===== src/rtl/fetch_pc_gen.sv =====
// ============================================================================
// Module   : fetch_pc_gen
// Brief    : IF-stage PC generator with branch/flush redirect and a one-entry
//            pending-redirect buffer. Optional macro PC_ALIGN_CHECK_EN adds
//            a pc_misalign output that also suppresses rom_en.
// Revision : 1.0 - initial release
// ============================================================================
`default_nettype none

module fetch_pc_gen #(
    parameter int                    ADDR_WIDTH = 32,
    parameter logic [ADDR_WIDTH-1:0] RESET_PC   = 32'hBFC0_0000,
    parameter int                    PC_STEP    = 4
) (
    input  logic                  clk,
    input  logic                  rst,
    input  logic                  stall,
    input  logic                  rom_ready,
    input  logic                  branch_flag,
    input  logic [ADDR_WIDTH-1:0] branch_addr,
    input  logic                  flush,
    input  logic [ADDR_WIDTH-1:0] flush_pc,
    output logic [ADDR_WIDTH-1:0] pc,
    output logic                  rom_en,
    output logic                  pending_valid
`ifdef PC_ALIGN_CHECK_EN
    ,
    output logic                  pc_misalign
`endif
);

    typedef enum logic [0:0] {
        ST_BOOT  = 1'b0,
        ST_FETCH = 1'b1
    } state_t;

    state_t                r_state;
    state_t                w_state_nxt;
    logic [ADDR_WIDTH-1:0] r_pending_addr;
    logic [ADDR_WIDTH-1:0] w_pending_addr_nxt;
    logic [ADDR_WIDTH-1:0] w_pc_nxt;
    logic                  w_pending_valid_nxt;
    logic                  w_advance;
    logic                  w_rom_en_nxt;

    assign w_advance = ~stall & rom_ready;

    always_comb begin
        w_state_nxt         = r_state;
        w_pc_nxt            = pc;
        w_pending_valid_nxt = pending_valid;
        w_pending_addr_nxt  = r_pending_addr;
        case (r_state)
            ST_BOOT: begin
                w_state_nxt = ST_FETCH;
            end
            ST_FETCH: begin
                if (flush) begin
                    w_pc_nxt            = flush_pc;
                    w_pending_valid_nxt = 1'b0;
                end else if (w_advance) begin
                    if (pending_valid) begin
                        w_pc_nxt            = r_pending_addr;
                        w_pending_valid_nxt = 1'b0;
                    end else if (branch_flag) begin
                        w_pc_nxt = branch_addr;
                    end else begin
                        w_pc_nxt = pc + ADDR_WIDTH'(PC_STEP);
                    end
                end else if (branch_flag && !pending_valid) begin
                    // First redirect seen while held wins; later ones are dropped.
                    w_pending_addr_nxt  = branch_addr;
                    w_pending_valid_nxt = 1'b1;
                end
            end
            default: begin
                w_state_nxt = ST_BOOT;
            end
        endcase
    end

`ifdef PC_ALIGN_CHECK_EN
    logic w_load;
    logic w_misalign_nxt;

    assign w_load         = (r_state == ST_FETCH) & (flush | w_advance);
    assign w_misalign_nxt = w_load ? (w_pc_nxt[1:0] != 2'b00) : pc_misalign;
    assign w_rom_en_nxt   = (w_state_nxt == ST_FETCH) & ~w_misalign_nxt;

    always_ff @(posedge clk or posedge rst) begin
        if (rst) begin
            pc_misalign <= 1'b0;
        end else begin
            pc_misalign <= w_misalign_nxt;
        end
    end
`else
    assign w_rom_en_nxt = (w_state_nxt == ST_FETCH);
`endif

    always_ff @(posedge clk or posedge rst) begin
        if (rst) begin
            r_state        <= ST_BOOT;
            pc             <= RESET_PC;
            rom_en         <= 1'b0;
            pending_valid  <= 1'b0;
            r_pending_addr <= '0;
        end else begin
            r_state        <= w_state_nxt;
            pc             <= w_pc_nxt;
            rom_en         <= w_rom_en_nxt;
            pending_valid  <= w_pending_valid_nxt;
            r_pending_addr <= w_pending_addr_nxt;
        end
    end

endmodule

`default_nettype wire


===== config.mk =====
export PLATFORM = ihp-sg13g2
export DESIGN_NAME = fetch_pc_gen
export DESIGN_NICKNAME = d
export VERILOG_FILES = /design/src/rtl/fetch_pc_gen.sv
export SDC_FILE = /design/constraint.sdc
export NUM_CORES = 1
export LEC_CHECK = 0
export ABC_CLOCK_PERIOD_IN_PS = 1600
export BUFFER_PORTS_ARGS = -buffer_cell sg13g2_buf_2
export CAP_MARGIN = 10
export CELL_PAD_IN_SITES_DETAIL_PLACEMENT = 0
export CELL_PAD_IN_SITES_GLOBAL_PLACEMENT = 1
export CORE_AREA = 35 35 178 251
export DETAILED_ROUTE_END_ITERATION = 12
export DIE_AREA = 0 0 213 286
export GPL_TIMING_DRIVEN = 0
export PLACE_DENSITY_LB_ADDON = 0.1
export SYNTH_ARGS = -nofsm -noshare
export SYNTH_HDL_FRONTEND = slang
export SYNTH_SLANG_ARGS = --single-unit

===== constraint.sdc =====
create_clock -name clk -period 1.6 [get_ports clk]
set_input_delay 0.08 -clock clk [delete_from_list [all_inputs] [get_ports clk]]
set_output_delay 0.08 -clock clk [all_outputs]
set_load 0.05 [all_outputs]

==> results summary, run 1 <==
The max-cap violation count is 0. The critical path goes through nand3_1 -> buf_2 -> or4_1 -> buf_4 -> buf_2 -> or4_1 -> a221oi_1 -> a21o_1. The final count of hold timing violations was 0. The mux cell area share after synthesis is 8.74%. The number of inserted diodes is 0. The first global-routing pass estimated 41.5 mm of wire. The average routed wire per standard cell came out at 42.2 microns.

The share of layout cells above drive strength 1 is 22.2%. The post-detailed-route via-to-cell ratio came out at 6.54. The CTS tree is built. The largest clock skew in the final design is 0.0159 ns. The clock-pin slew on the worst setup and hold paths is 0.03 ns. The path class of the tightest hold or removal check is primary input to flop. The die covers 0.0609 sq mm. The slowest stage of the critical path belongs to the cell dfrbpq_1. The register-to-register path setup slack came out at 0.07 ns.

The number of port buffers came out at 101. dfrbpq_1 is the most common cell in the netlist. Counting every sink on the clock net gives 66.

At the placement stage, the worst setup path has a slack of -0.375 ns. The least setup slack across all paths after layout is 0.0670 ns. The element type at the critical path end is a flop.

The number of top-level pins came out at 104. The synthesized-area fraction occupied by and/or/nand/nor cells came out at 19.4%. The largest net degree at the start of global routing is 17. For this run, the number of Yosys warnings is 1. Counting every instance in the synthesized netlist gives 480. The final setup violation count came out at 0. The area growth from synthesis to layout is 40.4%. After Yosys synthesis, XOR and XNOR cells account for 0.389% of the synthesized area. The total wirelength of the detailed-routed design came out at 29.9 mm. The critical path required time came out at 1.78 ns. By area, the combinational part of the netlist is dominated by compound AO/OA/AOI/OAI gates. The worst hold path begins at flush_pc[15]. Hold is met by 0.0238 ns. The power density over cell area is 613 mW/mm^2. After synthesis, the netlist uses 30 different library cells.

At the end of the flow, the number of nets in the layout was 766. The total number of tap cells is 0. The largest stage delay on the critical path is 0.28 ns.

The max-slew violation count is 0. The number of nets in the synthesized netlist is 550. The total Metal3 wirelength after detailed routing came out at 13.1 mm. The analysis attributes to cell leakage a power of 1290 nW. The terminating pin of the worst hold path is pc[15].

The max-fanout violation count came out at 1. The arrival time at the worst endpoint is 1.71 ns. Row generation in the floorplan step produced 56 rows. The maximum frequency from static timing analysis is 652 MHz.

STA classifies the critical path startpoint as a flop. The pre-antenna-repair detailed-routing pass consisted of 4 iterations. Along the worst path, the maximum fanout reaches 8.

The checks that failed: fanout limit. For the pin with the worst max-slew slack, the measured transition is 0.321 ns. The fraction of the cycle the final worst path needs is 95.8%. The count of unresolved DRC violations after routing is 0. The most used flip-flop cell after synthesis is dfrbpq_1. The largest voltage drop on the vdd net is 15.4 mV. In the post-synthesis netlist, the biggest area contributors are dfrbpq_1, mux2_1, o21ai_1, a221oi_1, a21oi_1. The remaining number of nets flagged by the antenna check after routing is 0. The relative max-transition margin is 87.2%. The estimated wirelength of the detail-placed design came out at 24.2 mm. The endpoint identified for the worst register-to-register timing path is pc[18]. The instance count after placement with tap cells included came out at 626. Global routing finished with a remaining overflow of 0. The shortest clock period the worst path allows after layout came out at 1.53 ns. The final RePlAce weighted congestion came out at 0.494. The proportion of netlist area held by the largest area contributor is 43.3%. The post-synthesis register bit count is 66. The instance count along the most critical hold path is 3. The flow ran to the end, but the final reports show violations.

In this run the deepest clock path goes through 2 buffers. Ranked by instance count, the synthesized netlist is headed by dfrbpq_1, o21ai_1, mux2_1. In the final routing, the length of wire on Metal2 measures 15.7 mm.

The routed design uses 1.09 mm of Metal4 wire. The global router's overall resource usage came out at 6.52%. The number of antenna violations at the first check in global routing came out at 0. Once layout is complete, the cells apart from fillers number 708. The cell area that synthesis handed to floorplanning was 0.00747 sq mm. The die extent in x is 213 microns.

After layout, the design draws a total of 6.42 mW. Once layout is complete, the utilization of the core stands at 34.7%. The count of fill cells added during filler insertion is 2012. Clock latency on the worst-skew pair, taken at its later pin, is 0.31 ns. In this run the critical register-to-register path is launched from pc[5]. The count of vias placed by the detailed router is 4632.

The number of cells on the worst reg-to-reg path came out at 8. The die height came out at 286 microns. The area of the core is 0.0302 sq mm. The number of global-route vias before repair is 4772.

The number of DRC violations after detailed-routing iteration 0 is 244. The number of buffers inserted during clock tree synthesis came out at 17. The compound-cell area share of the yosys netlist is 20.8%. The synthesized design spends more area on one cell type than any other, namely dfrbpq_1.

The worst setup path is of the flop to flop kind. The starting density of the core came out at 24.8%. Averaged over all synthesized cells, the footprint is 15.6 sq um. The sequential fraction of the synthesis area came out at 43.3%. The CTS root buffer is buf_8. The CTS H-tree depth came out at 4.
==> kinds of logic after synthesis <==
group | after synthesis
compound gates | 144
xor+xnor | 2
buf+inv | 70
flops | 66
mux | 36
other cells | 1
simple gates | 161
==> sequential cells by signal, summed over array words and instances, names as in the netlist <==
| signal | cells |
|---|---|
| pending_valid | 1 |
| r_pending_addr | 32 |
| r_state | 1 |
| pc | 32 |
==> layout by cell type (no fill, tap or decap), types with 5 or more instances in the layout <==
cell type      synthesis  routed
a21o_1                12      12
a21oi_1               28      28
a221oi_1              34      34
a22oi_1                9       9
buf_1                 29      63
buf_16                 0      20
buf_2                  6     122
dfrbpq_1              66      63
dlygate4sd3_1          0      44
inv_1                 29      43
mux2_1                36      36
nand2_1               27      27
nand2b_1               9       9
nand3_1               15      15
nand4_1               13      13
nor2_1                33      32
nor2b_1               16      15
nor3_1                23      23
nor4_1                 7       6
o21ai_1               61      61
or2_1                  5       5
==> worst max-delay path by stage <==
| stage | startpoint | end | slack, ns |
|---|---|---|---|
| global placement | rst | pc[20] | -0.62 |
| floorplan | pc[2] | pc[18] | 0.14 |
| finish | pc[5] | pc[18] | 0.07 |
| CTS | r_state | pc[6] | 0.009 |
| global route | pc[2] | pc[18] | -0.002 |
| detailed placement | pc[2] | pc[23] | -0.37 |
==> timing repair <==
action                                 in CTS  in global routing
endpoints found under the hold margin      37                  7
pin swaps                                   1                  5
hold buffers                               37                  7
setup buffers                               2                  6
gates resized for setup                     8                 26
setup endpoints to repair                  16                 51
==> layout make-up <==
cell class / count / area [sq um] / area share, %
tie cells: 1 / 7.26 / 0.0692
multi-input cells: 343 / 3700 / 35.3
repair buffers: 198 / 2160 / 20.6
flip-flops and latches: 66 / 3240 / 30.9
inverters: 29 / 158 / 1.51
plain buffers: 40 / 392 / 3.74
clock buffers: 17 / 749 / 7.15
clock inverters: 14 / 76.2 / 0.727
==> stage by stage <==
step	setup TNS (ns)	cell area, sq um
2_1_floorplan	0	7470
3_3_place_gp	-39.06	8390
3_5_place_dp	-3.73	8710
4_1_cts	0	10200
5_1_grt	-0.00556	10500
6_report	0	10500
==> where the power goes <==
part	switching (mW)	internal (mW)
logic	0.790	0.522
clock network	0.679	1.52
registers	0.198	2.71
total	1.67	4.76
==> worst max-delay path, delay by kind of cell, from the launching register on <==
family | cells | cell delay [ns]
DFF | 1 | 0.28
AOI/OAI and AO/OA | 2 | 0.26
buffers and inverters | 3 | 0.35
and+or+nand+nor | 3 | 0.51
==> per-layer routing <==
layer | GRT usage [%] | up-vias | part of all wire, %
Metal2 | 16.5 | 2250 | 53
Metal5 | 0 | - | 0.0067
Metal3 | 10.1 | 131 | 44
Metal1 | - | 2247 | -
Metal4 | 0.128 | 4 | 3.7
(Power assumes the default switching activity.)
==> inputs of run 2 (changes only) <==
==> constraint.sdc (replaced) <==
create_clock -name clk -period 1.6 [get_ports clk]
set_input_delay 0.24 -clock clk [delete_from_list [all_inputs] [get_ports clk]]
set_output_delay 0.24 -clock clk [all_outputs]
set_load 0.05 [all_outputs]
==> run 2 against run 1 <==
  * The flow still finishes with violations (fanout limit)
  * Register-to-register slack better by 0.04 ns
  * Critical path depth is 3 higher
  * Fmax is 2.9% higher
  * Cell area is 7.7% lower
  * Wire length is 0.72% lower
  * Sequential power hardly changed
  * Die area stayed put
  * Combinational power is 6% lower
  * Global-route usage hardly changed
  * Worst hold slack better by 0.10 ns
  * Core utilization is 2.7 points lower
  * Critical endpoint is now pc[23]
  * Highest routed layer unchanged
==> results summary, run 2 (synthesis results as in run 1) <==
The largest net degree at the start of global routing came out at 17 (unchanged). The leakage dissipation came to 1320 nW (was 1290 nW). The combined flip-flop and latch cell area came to 0.00324 sq mm (about the same). The share of layout cells above drive strength 1 was 23.6% (was 22.2%). The setup total negative slack is 0 ns (unchanged). The type of the worst min-delay path is primary input to flop (unchanged). Setup repair after global routing left no endpoint under its margin.

The die extent in x is 213 microns (unchanged). The largest stage delay on the critical path is 0.23 ns (was 0.28 ns). The CTS H-tree depth came to 4 (unchanged). Largest registers: pc: 32 flops, r_pending_addr: 32 flops (unchanged). The final count of hold timing violations came out at 0 (unchanged). The total power came out at 6.34 mW (was 6.42 mW). The shortest clock period the worst path allows after layout is 1.49 ns (was 1.53 ns). The post-placement setup slack came out at -0.374 ns (was -0.375 ns). The kind of cell adding the most delay to the critical path is buffers and inverters (was simple AND/OR/NAND/NOR gates).

Commonest cells after routing, fill and taps aside: buf_2, dfrbpq_1, o21ai_1 (was buf_2, buf_1, dfrbpq_1). The kind of critical path is flop to flop (unchanged). The number of port buffers came out at 101 (unchanged).

The starting density of the core was 24.8% (unchanged). The total area of multi-input combinational cells came out at 0.00370 sq mm (unchanged). The number of core rows came out at 56 (unchanged).

The total die area came out at 0.0609 sq mm (unchanged). The total wirelength of the detailed-routed design was 29.7 mm (was 29.9 mm). The post-detailed-route via-to-cell ratio is 6.63 (was 6.54). Outcome: complete, but fails checks (unchanged). Cell Chain, Critical Path: nand3_1 -> buf_4 -> buf_8 -> nor4_2 -> buf_8 -> buf_16 -> buf_8 -> buf_8 -> nand4_1 -> a22oi_1 -> a22oi_1 (was nand3_1 -> buf_2 -> or4_1 -> buf_4 -> buf_2 -> or4_1 -> a221oi_1 -> a21o_1). The sum of buffers and inverters on the critical path was 6 (was 3).

The number of antenna violations at the first check in global routing came out at 0 (unchanged). The buffer depth of the longest clock path came out at 2 (unchanged). The CTS root buffer is buf_8 (unchanged).

The number of top-level pins is 104 (unchanged). The sink count of the clock tree was 66 (unchanged). The maximum frequency from static timing analysis is 671 MHz (was 652 MHz). The final RePlAce weighted congestion came out at 0.491 (was 0.494).

The number of inserted diodes is 0 (unchanged). The clock latency at the later pin of the worst-skew pair is 0.30 ns (was 0.31 ns). The launching element type of the critical path is a flop (unchanged). The largest clock skew in the final design came to 0.00633 ns (was 0.0159 ns). The clock-pin slew on the worst setup and hold paths came to 0.03 ns (about the same). The estimated wirelength of the detail-placed design is 24.3 mm (was 24.2 mm). The number of DRC violations after detailed-routing iteration 0 came to 287 (was 244). The least setup slack across all paths after layout is 0.110 ns (was 0.0670 ns). The count of vias placed by the detailed router is 4379 (was 4632).

The total global routing overflow was 0 (unchanged). The final setup violation count came to 0 (unchanged). The critical path required time is 1.76 ns (was 1.78 ns). The area of the core came out at 0.0302 sq mm (unchanged). The CTS tree is built (unchanged). The power density over cell area is 655 mW/mm^2 (was 613 mW/mm^2). The global router's overall resource usage came out at 6.49% (was 6.52%).

The max-fanout violation count is 1 (unchanged). The worst-case hold slack is 0.125 ns (was 0.0238 ns). The post-layout net count came out at 718 (was 766). The count of unresolved DRC violations after routing is 0 (unchanged). The count of fill cells added during filler insertion came out at 2092 (was 2012). The die height came out at 286 microns (unchanged). The total number of tap cells came out at 0 (unchanged). The cell area after placement is 0.00871 sq mm (about the same). The arrival time at the worst endpoint is 1.65 ns (was 1.71 ns). The most common library cell in the layout ignoring fill and taps was buf_2 (unchanged). The number of global-route vias before repair came out at 4601 (was 4772).

The fraction of the cycle the final worst path needs came to 93.1% (was 95.8%). The maximum fanout encountered on the critical timing path came out at 8 (unchanged). The number of hold buffers added after cts is 0 (was 37). The number of buffers inserted during clock tree synthesis is 17 (unchanged). Failing checks: fanout limit (unchanged). The area growth from synthesis to layout came to 29.5% (was 40.4%). The slew at the pin closest to its max-slew limit is 0.308 ns (was 0.321 ns). The average routed wire per standard cell came out at 45.0 microns (was 42.2 microns). The max-slew violation count is 0 (unchanged).

The max-cap violation count came out at 0 (unchanged). The remaining number of nets flagged by the antenna check after routing is 0 (unchanged). The number of detailed-route iterations in the first pass is 4 (unchanged). The most used cell along the critical path is buf_8. The worst-path cell with the longest stage delay was dfrbpq_2 (was dfrbpq_1). The wire length of the first global-routing pass came out at 41.0 mm (was 41.5 mm).

The largest voltage drop on the vdd net came out at 17.3 mV (was 15.4 mV). The relative max-transition margin came out at 87.7% (was 87.2%). The final non-filler cell area came out at 0.00968 sq mm (was 0.0105 sq mm). The element type at the critical path end is a flop (unchanged).
## run 2: cell types whose count changed in the layout (fill, tap and decap cells not counted)
cell	before	now
dlygate4sd3_1	44	0
buf_1	63	60
buf_16	20	17
buf_8	3	6
buf_2	122	120
buf_4	3	4
dfrbpq_1	63	64
dfrbpq_2	3	2
inv_1	43	42
inv_2	0	1
## run 2: worst paths after layout
kind | start | slack, ns | endpoint | cells after the start
max reg2reg | pc[2] | 0.11 | pc[23] | 11
min | branch_addr[1] | 0.12 | r_pending_addr[1] | 3
max | pc[2] | 0.11 | pc[23] | 11
max in group asynchronous | rst | 0.53 | r_pending_addr[19] | 5
min in group asynchronous | rst | 0.40 | r_pending_addr[5] | 3
min reg2reg | pc[0] | 0.29 | pc[0] | 2
## run 2: tightest hold or removal path, stage by stage
cell and delay (ns):
buf_2 0.07, nand2_1 0.04, o21ai_1 0.04
## run 2: layout make-up
type                    count  share of cell area, %
clock buffers              17                   7.74
tie cells                   1                 0.0750
plain buffers              40                   3.81
clock inverters            14                  0.788
flip-flops and latches     66                   33.5
inverters                  29                   1.65
multi-input cells         343                   38.3
repair buffers            150                   14.2
## run 2: layer usage
metal,wire length [microns],part of all wire [%],track usage [%]
Metal5,41,0.14,0
Metal2,15100,51,16.1
Metal4,1580,5.3,0.313
Metal3,13000,44,10.1
## run 2: timing repair
action,in CTS,in global routing
gates resized for setup,12,18
cloned,0,0
setup buffers,2,2
endpoints found under the hold margin,0,0
endpoints found under the setup margin,18,39
pin swaps,1,4
## run 2: metrics by stage
stage          std cells  util [%]
2_1_floorplan        480         -
3_3_place_gp         581      27.8
5_1_grt              660      32.1
4_1_cts              659      31.8
3_5_place_dp         626      28.9
6_report             660      32.1
## run 2: power breakdown
part	internal [mW]	switching [mW]
Combinational	0.454	0.779
Clock	1.52	0.683
Sequential	2.71	0.194
Total	4.69	1.66
==> inputs of run 3 (changes only) <==
- ABC_AREA: default -> 1
- CORE_AREA: 35 35 178 251 -> 35 35 171 242
- DIE_AREA: 0 0 213 286 -> 0 0 206 277
==> run 3 against run 2 <==
  * Global-route usage fell by 0.50 points
  * Clock-buffer cell count did not move
  * Die area fell by 6.3%
  * Sequential cell count unchanged
  * Total power is 2.7% lower
  * Critical path type unchanged
  * Sequential power decreased by 2%
  * Synthesized cell count down 7.5%
  * Core utilization rose by 1.6 points
  * First-iteration DRC count down 21%
  * Largest cell class is now flip-flops and latches
  * The run ends with fanout limit, setup timing unresolved
  * Wire length fell by 17%
==> results summary, run 3 <==
Outcome: complete, but fails checks (unchanged). Failing checks: fanout limit, setup timing (was fanout limit). Commonest cells after routing, fill and taps aside: buf_2, inv_1, buf_1, dfrbpq_1, nand2_1 (was buf_2, dfrbpq_1, o21ai_1).

The average routed wire per standard cell was 38.2 microns (was 45.0 microns). The total number of tap cells is 0 (unchanged). The remaining number of nets flagged by the antenna check after routing is 0 (unchanged). The number of DRC violations after detailed-routing iteration 0 is 227 (was 287). The number of instances in the synthesized netlist is 444 (was 480). The most used cell along the critical path was nor3_2 (was buf_8). The number of standard cells in the final layout excluding fillers is 648 (was 660).

The launching element type of the critical path is a flop (unchanged). The count of unresolved DRC violations after routing came out at 0 (unchanged). The largest net degree at the start of global routing came to 17 (unchanged).

The number of antenna violations at the first check in global routing came out at 0 (unchanged). The type of the worst min-delay path was primary input to flop (unchanged). The worst-case hold slack was 0.125 ns (about the same). The number of detailed-route iterations in the first pass is 4 (unchanged). The die extent in x is 206 microns (was 213 microns).

The slew at the pin closest to its max-slew limit was 0.291 ns (was 0.308 ns). The post-synthesis register bit count came out at 66 (unchanged). The max-slew violation count is 0 (unchanged). The largest clock skew in the final design came out at 0.00398 ns (was 0.00633 ns). The most common library cell in the layout ignoring fill and taps is buf_2 (unchanged). The power density over cell area is 661 mW/mm^2 (was 655 mW/mm^2).

The total global routing overflow is 0 (unchanged). The xor/xnor share of the synthesized area is 0.638% (was 0.389%). The CTS tree is built (unchanged). The global routing Metal3 resource utilization was 8.83% (was 10.1%). The largest voltage drop on the vdd net came out at 14.2 mV (was 17.3 mV). The number of global-route vias before repair is 4265 (was 4601). The share of layout cells above drive strength 1 is 27.0% (was 23.6%).

The leakage dissipation came out at 1200 nW (was 1320 nW). RSZ-0062 raised after global routing: yes (was no). The sum of buffers and inverters on the critical path came out at 7 (was 6). The sequential fraction of the synthesis area came out at 47.4% (was 43.3%). The most frequently used cell type in the post-synthesis netlist is dfrbpq_1 (unchanged).

The arrival time at the worst endpoint came out at 2.69 ns (was 1.65 ns). The starting density of the core came out at 24.6% (was 24.8%). The max-cap violation count is 0 (unchanged).

The number of core rows is 54 (was 56). The number of unique standard cell types used by synthesis came out at 23 (was 30). The register-to-register path setup slack is -0.92 ns (was 0.11 ns). The largest stage delay on the critical path is 0.21 ns (was 0.23 ns). The clock-pin slew on the worst setup and hold paths came to 0.03 ns (about the same). The estimated wirelength of the detail-placed design is 19.5 mm (was 24.3 mm).

The dominant cell type by area after synthesis was dfrbpq_1 (unchanged). The average size of a mapped cell is 15.4 sq um (was 15.6 sq um). The sink count of the clock tree came out at 66 (unchanged). The wire length of the first global-routing pass is 35.5 mm (was 41.0 mm).

The buffer depth of the longest clock path is 2 (unchanged). The element type at the critical path end is a flop (unchanged). The global routing Metal4 resource utilization is 0.602% (was 0.313%). The CTS H-tree depth came to 4 (unchanged).

The mux cell area share after synthesis came to 7.71% (was 8.74%). The combined area of all synthesized cells is 0.00683 sq mm (was 0.00747 sq mm). The shortest clock period the worst path allows after layout was 2.52 ns (was 1.49 ns). The count of vias placed by the detailed router came out at 3793 (was 4379). The post-layout net count came out at 706 (was 718). The final RePlAce weighted congestion came to 0.517 (was 0.491). The CTS root buffer is buf_8 (unchanged). The number of inserted diodes came out at 0 (unchanged). Most used standard cells in the synthesized netlist: dfrbpq_1, nand2_1, inv_1 (was dfrbpq_1, o21ai_1, mux2_1).

The compound-cell area share of the yosys netlist is 15.1% (was 20.8%). The Metal2 usage is 15.3% (was 16.1%). The kind of cell adding the most delay to the critical path is simple AND/OR/NAND/NOR gates (was buffers and inverters). The relative max-transition margin came out at 88.4% (was 87.7%). The setup total negative slack is -9.50 ns (was 0 ns). The clock latency at the later pin of the worst-skew pair came out at 0.29 ns (was 0.30 ns). The maximum fanout encountered on the critical timing path is 5 (was 8). The maximum frequency from static timing analysis came to 397 MHz (was 671 MHz). The final setup violation count came out at 17 (was 0). The area growth from synthesis to layout is 36.7% (was 29.5%).

Largest registers: pc: 32 flops, r_pending_addr: 32 flops (unchanged). The area of the core is 0.0277 sq mm (was 0.0302 sq mm). The total wirelength of the detailed-routed design was 24.7 mm (was 29.7 mm). The critical path required time came out at 1.78 ns (was 1.76 ns).

The synthesized-area fraction occupied by and/or/nand/nor cells is 20.5% (was 19.4%). The number of port buffers came out at 102 (was 101). The proportion of netlist area held by the largest area contributor is 47.4% (was 43.3%).

The count of yosys warnings during synthesis is 1 (unchanged). The least setup slack across all paths after layout was -0.916 ns (was 0.110 ns). The number of buffers inserted during clock tree synthesis is 17 (unchanged). The synthesized net count came out at 514 (was 550). Most area-consuming cells after synthesis: dfrbpq_1, mux2_1, nand2_1, nand3_1, o21ai_1 (was dfrbpq_1, mux2_1, o21ai_1, a221oi_1, a21oi_1). The worst-path cell with the longest stage delay was dfrbpq_2 (unchanged). The dominant register cell in the synthesized netlist is dfrbpq_1 (unchanged).

The number of top-level pins is 104 (unchanged). The die height came to 277 microns (was 286 microns). The instance count after placement with tap cells included was 582 (was 626). The kind of critical path is flop to flop (unchanged). The global router's overall resource usage came out at 5.99% (was 6.49%). The post-detailed-route via-to-cell ratio is 5.85 (was 6.63). The fraction of the cycle the final worst path needs came out at 157% (was 93.1%). The total die area came out at 0.0571 sq mm (was 0.0609 sq mm). The final count of hold timing violations is 0 (unchanged). The largest family of logic cells by synthesized area was simple AND/OR/NAND/NOR gates (was compound AO/OA/AOI/OAI gates). The layer with the highest usage is Metal2 (unchanged). The max-fanout violation count was 1 (unchanged).
-- run 3: cell count changes in the layout (fill, tap and decap cells not counted), moves of 8 or more --
cell / change
a21o_1: -10
a221oi_1: -17
nor2b_1: -15
nand2b_1: +8
nor2_1: -10
nand3_1: +29
nand2_1: +32
buf_8: +11
nor3_1: -22
o21ai_1: -20
inv_1: +21
-- run 3: final timing paths --
check                                    from                 end  depth (start not counted)
min in group asynchronous                 rst  r_pending_addr[11]                          3
max reg2reg                             pc[2]              pc[31]                         25
max in group asynchronous                 rst  r_pending_addr[10]                          5
min                            branch_addr[7]   r_pending_addr[7]                          3
min reg2reg                r_pending_addr[31]  r_pending_addr[31]                          2
max                                     pc[2]              pc[31]                         25
-- run 3: cells by family after synthesis --
group                     Yosys count
muxes                              29
other                               1
DFF                                66
and+or+nand+nor                   165
AOI/OAI and AO/OA                 100
buffers and inverters              80
xor gates and xnor gates            3
-- run 3: worst min-delay path, cell delays in order --
cell and delay, ns:
buf_2 0.06, nand2_1 0.04, o21ai_1 0.04
-- run 3: cell type report --
cell class | count | area, sq um
buffer | 26 | 298
clock buffer | 17 | 749
clock inverter | 14 | 76.2
fill | 1898 | 18400
inverter | 54 | 303
multi-input combinational | 297 | 3020
sequential | 66 | 3240
tie | 1 | 7.26
timing repair buffer | 173 | 1640
-- run 3: per-layer routing --
metal,up-vias,wire [microns]
Metal3,75,10300
Metal1,1980,-
Metal4,0,1080
Metal5,-,0
Metal2,1738,13400
-- run 3: power by group --
part / total (mW) / internal [mW] / switching [mW]
Sequential: 2.83 / 2.70 / 0.139
Clock: 2.19 / 1.52 / 0.670
Combinational: 1.14 / 0.437 / 0.705
-- run 3: metrics by stage --
| step | cell area [sq um] | utilization (%) | setup WS, ns | power (mW) |
|---|---|---|---|---|
| floorplan | 6830 | - | -1.03 | 3.54 |
| global placement | 7750 | 28.0 | -1.99 | 3.93 |
| detailed placement | 8020 | 28.9 | -2.02 | 3.97 |
| CTS | 9500 | 34.2 | -1.05 | 6.24 |
| global route | 9340 | 33.7 | -1.16 | 6.43 |
| finish | 9340 | 33.7 | -0.916 | 6.17 |
-- run 3: what timing repair did --
| action | in CTS | in global routing |
|---|---|---|
| gates cloned | 0 | 0 |
| hold buffers | 0 | 0 |
| endpoints found under the hold margin | 0 | 0 |
| setup buffers | 74 | 15 |
| pin swaps | 17 | 17 |
| setup endpoints to repair | 56 | 49 |
| gates resized for setup | 31 | 18 |
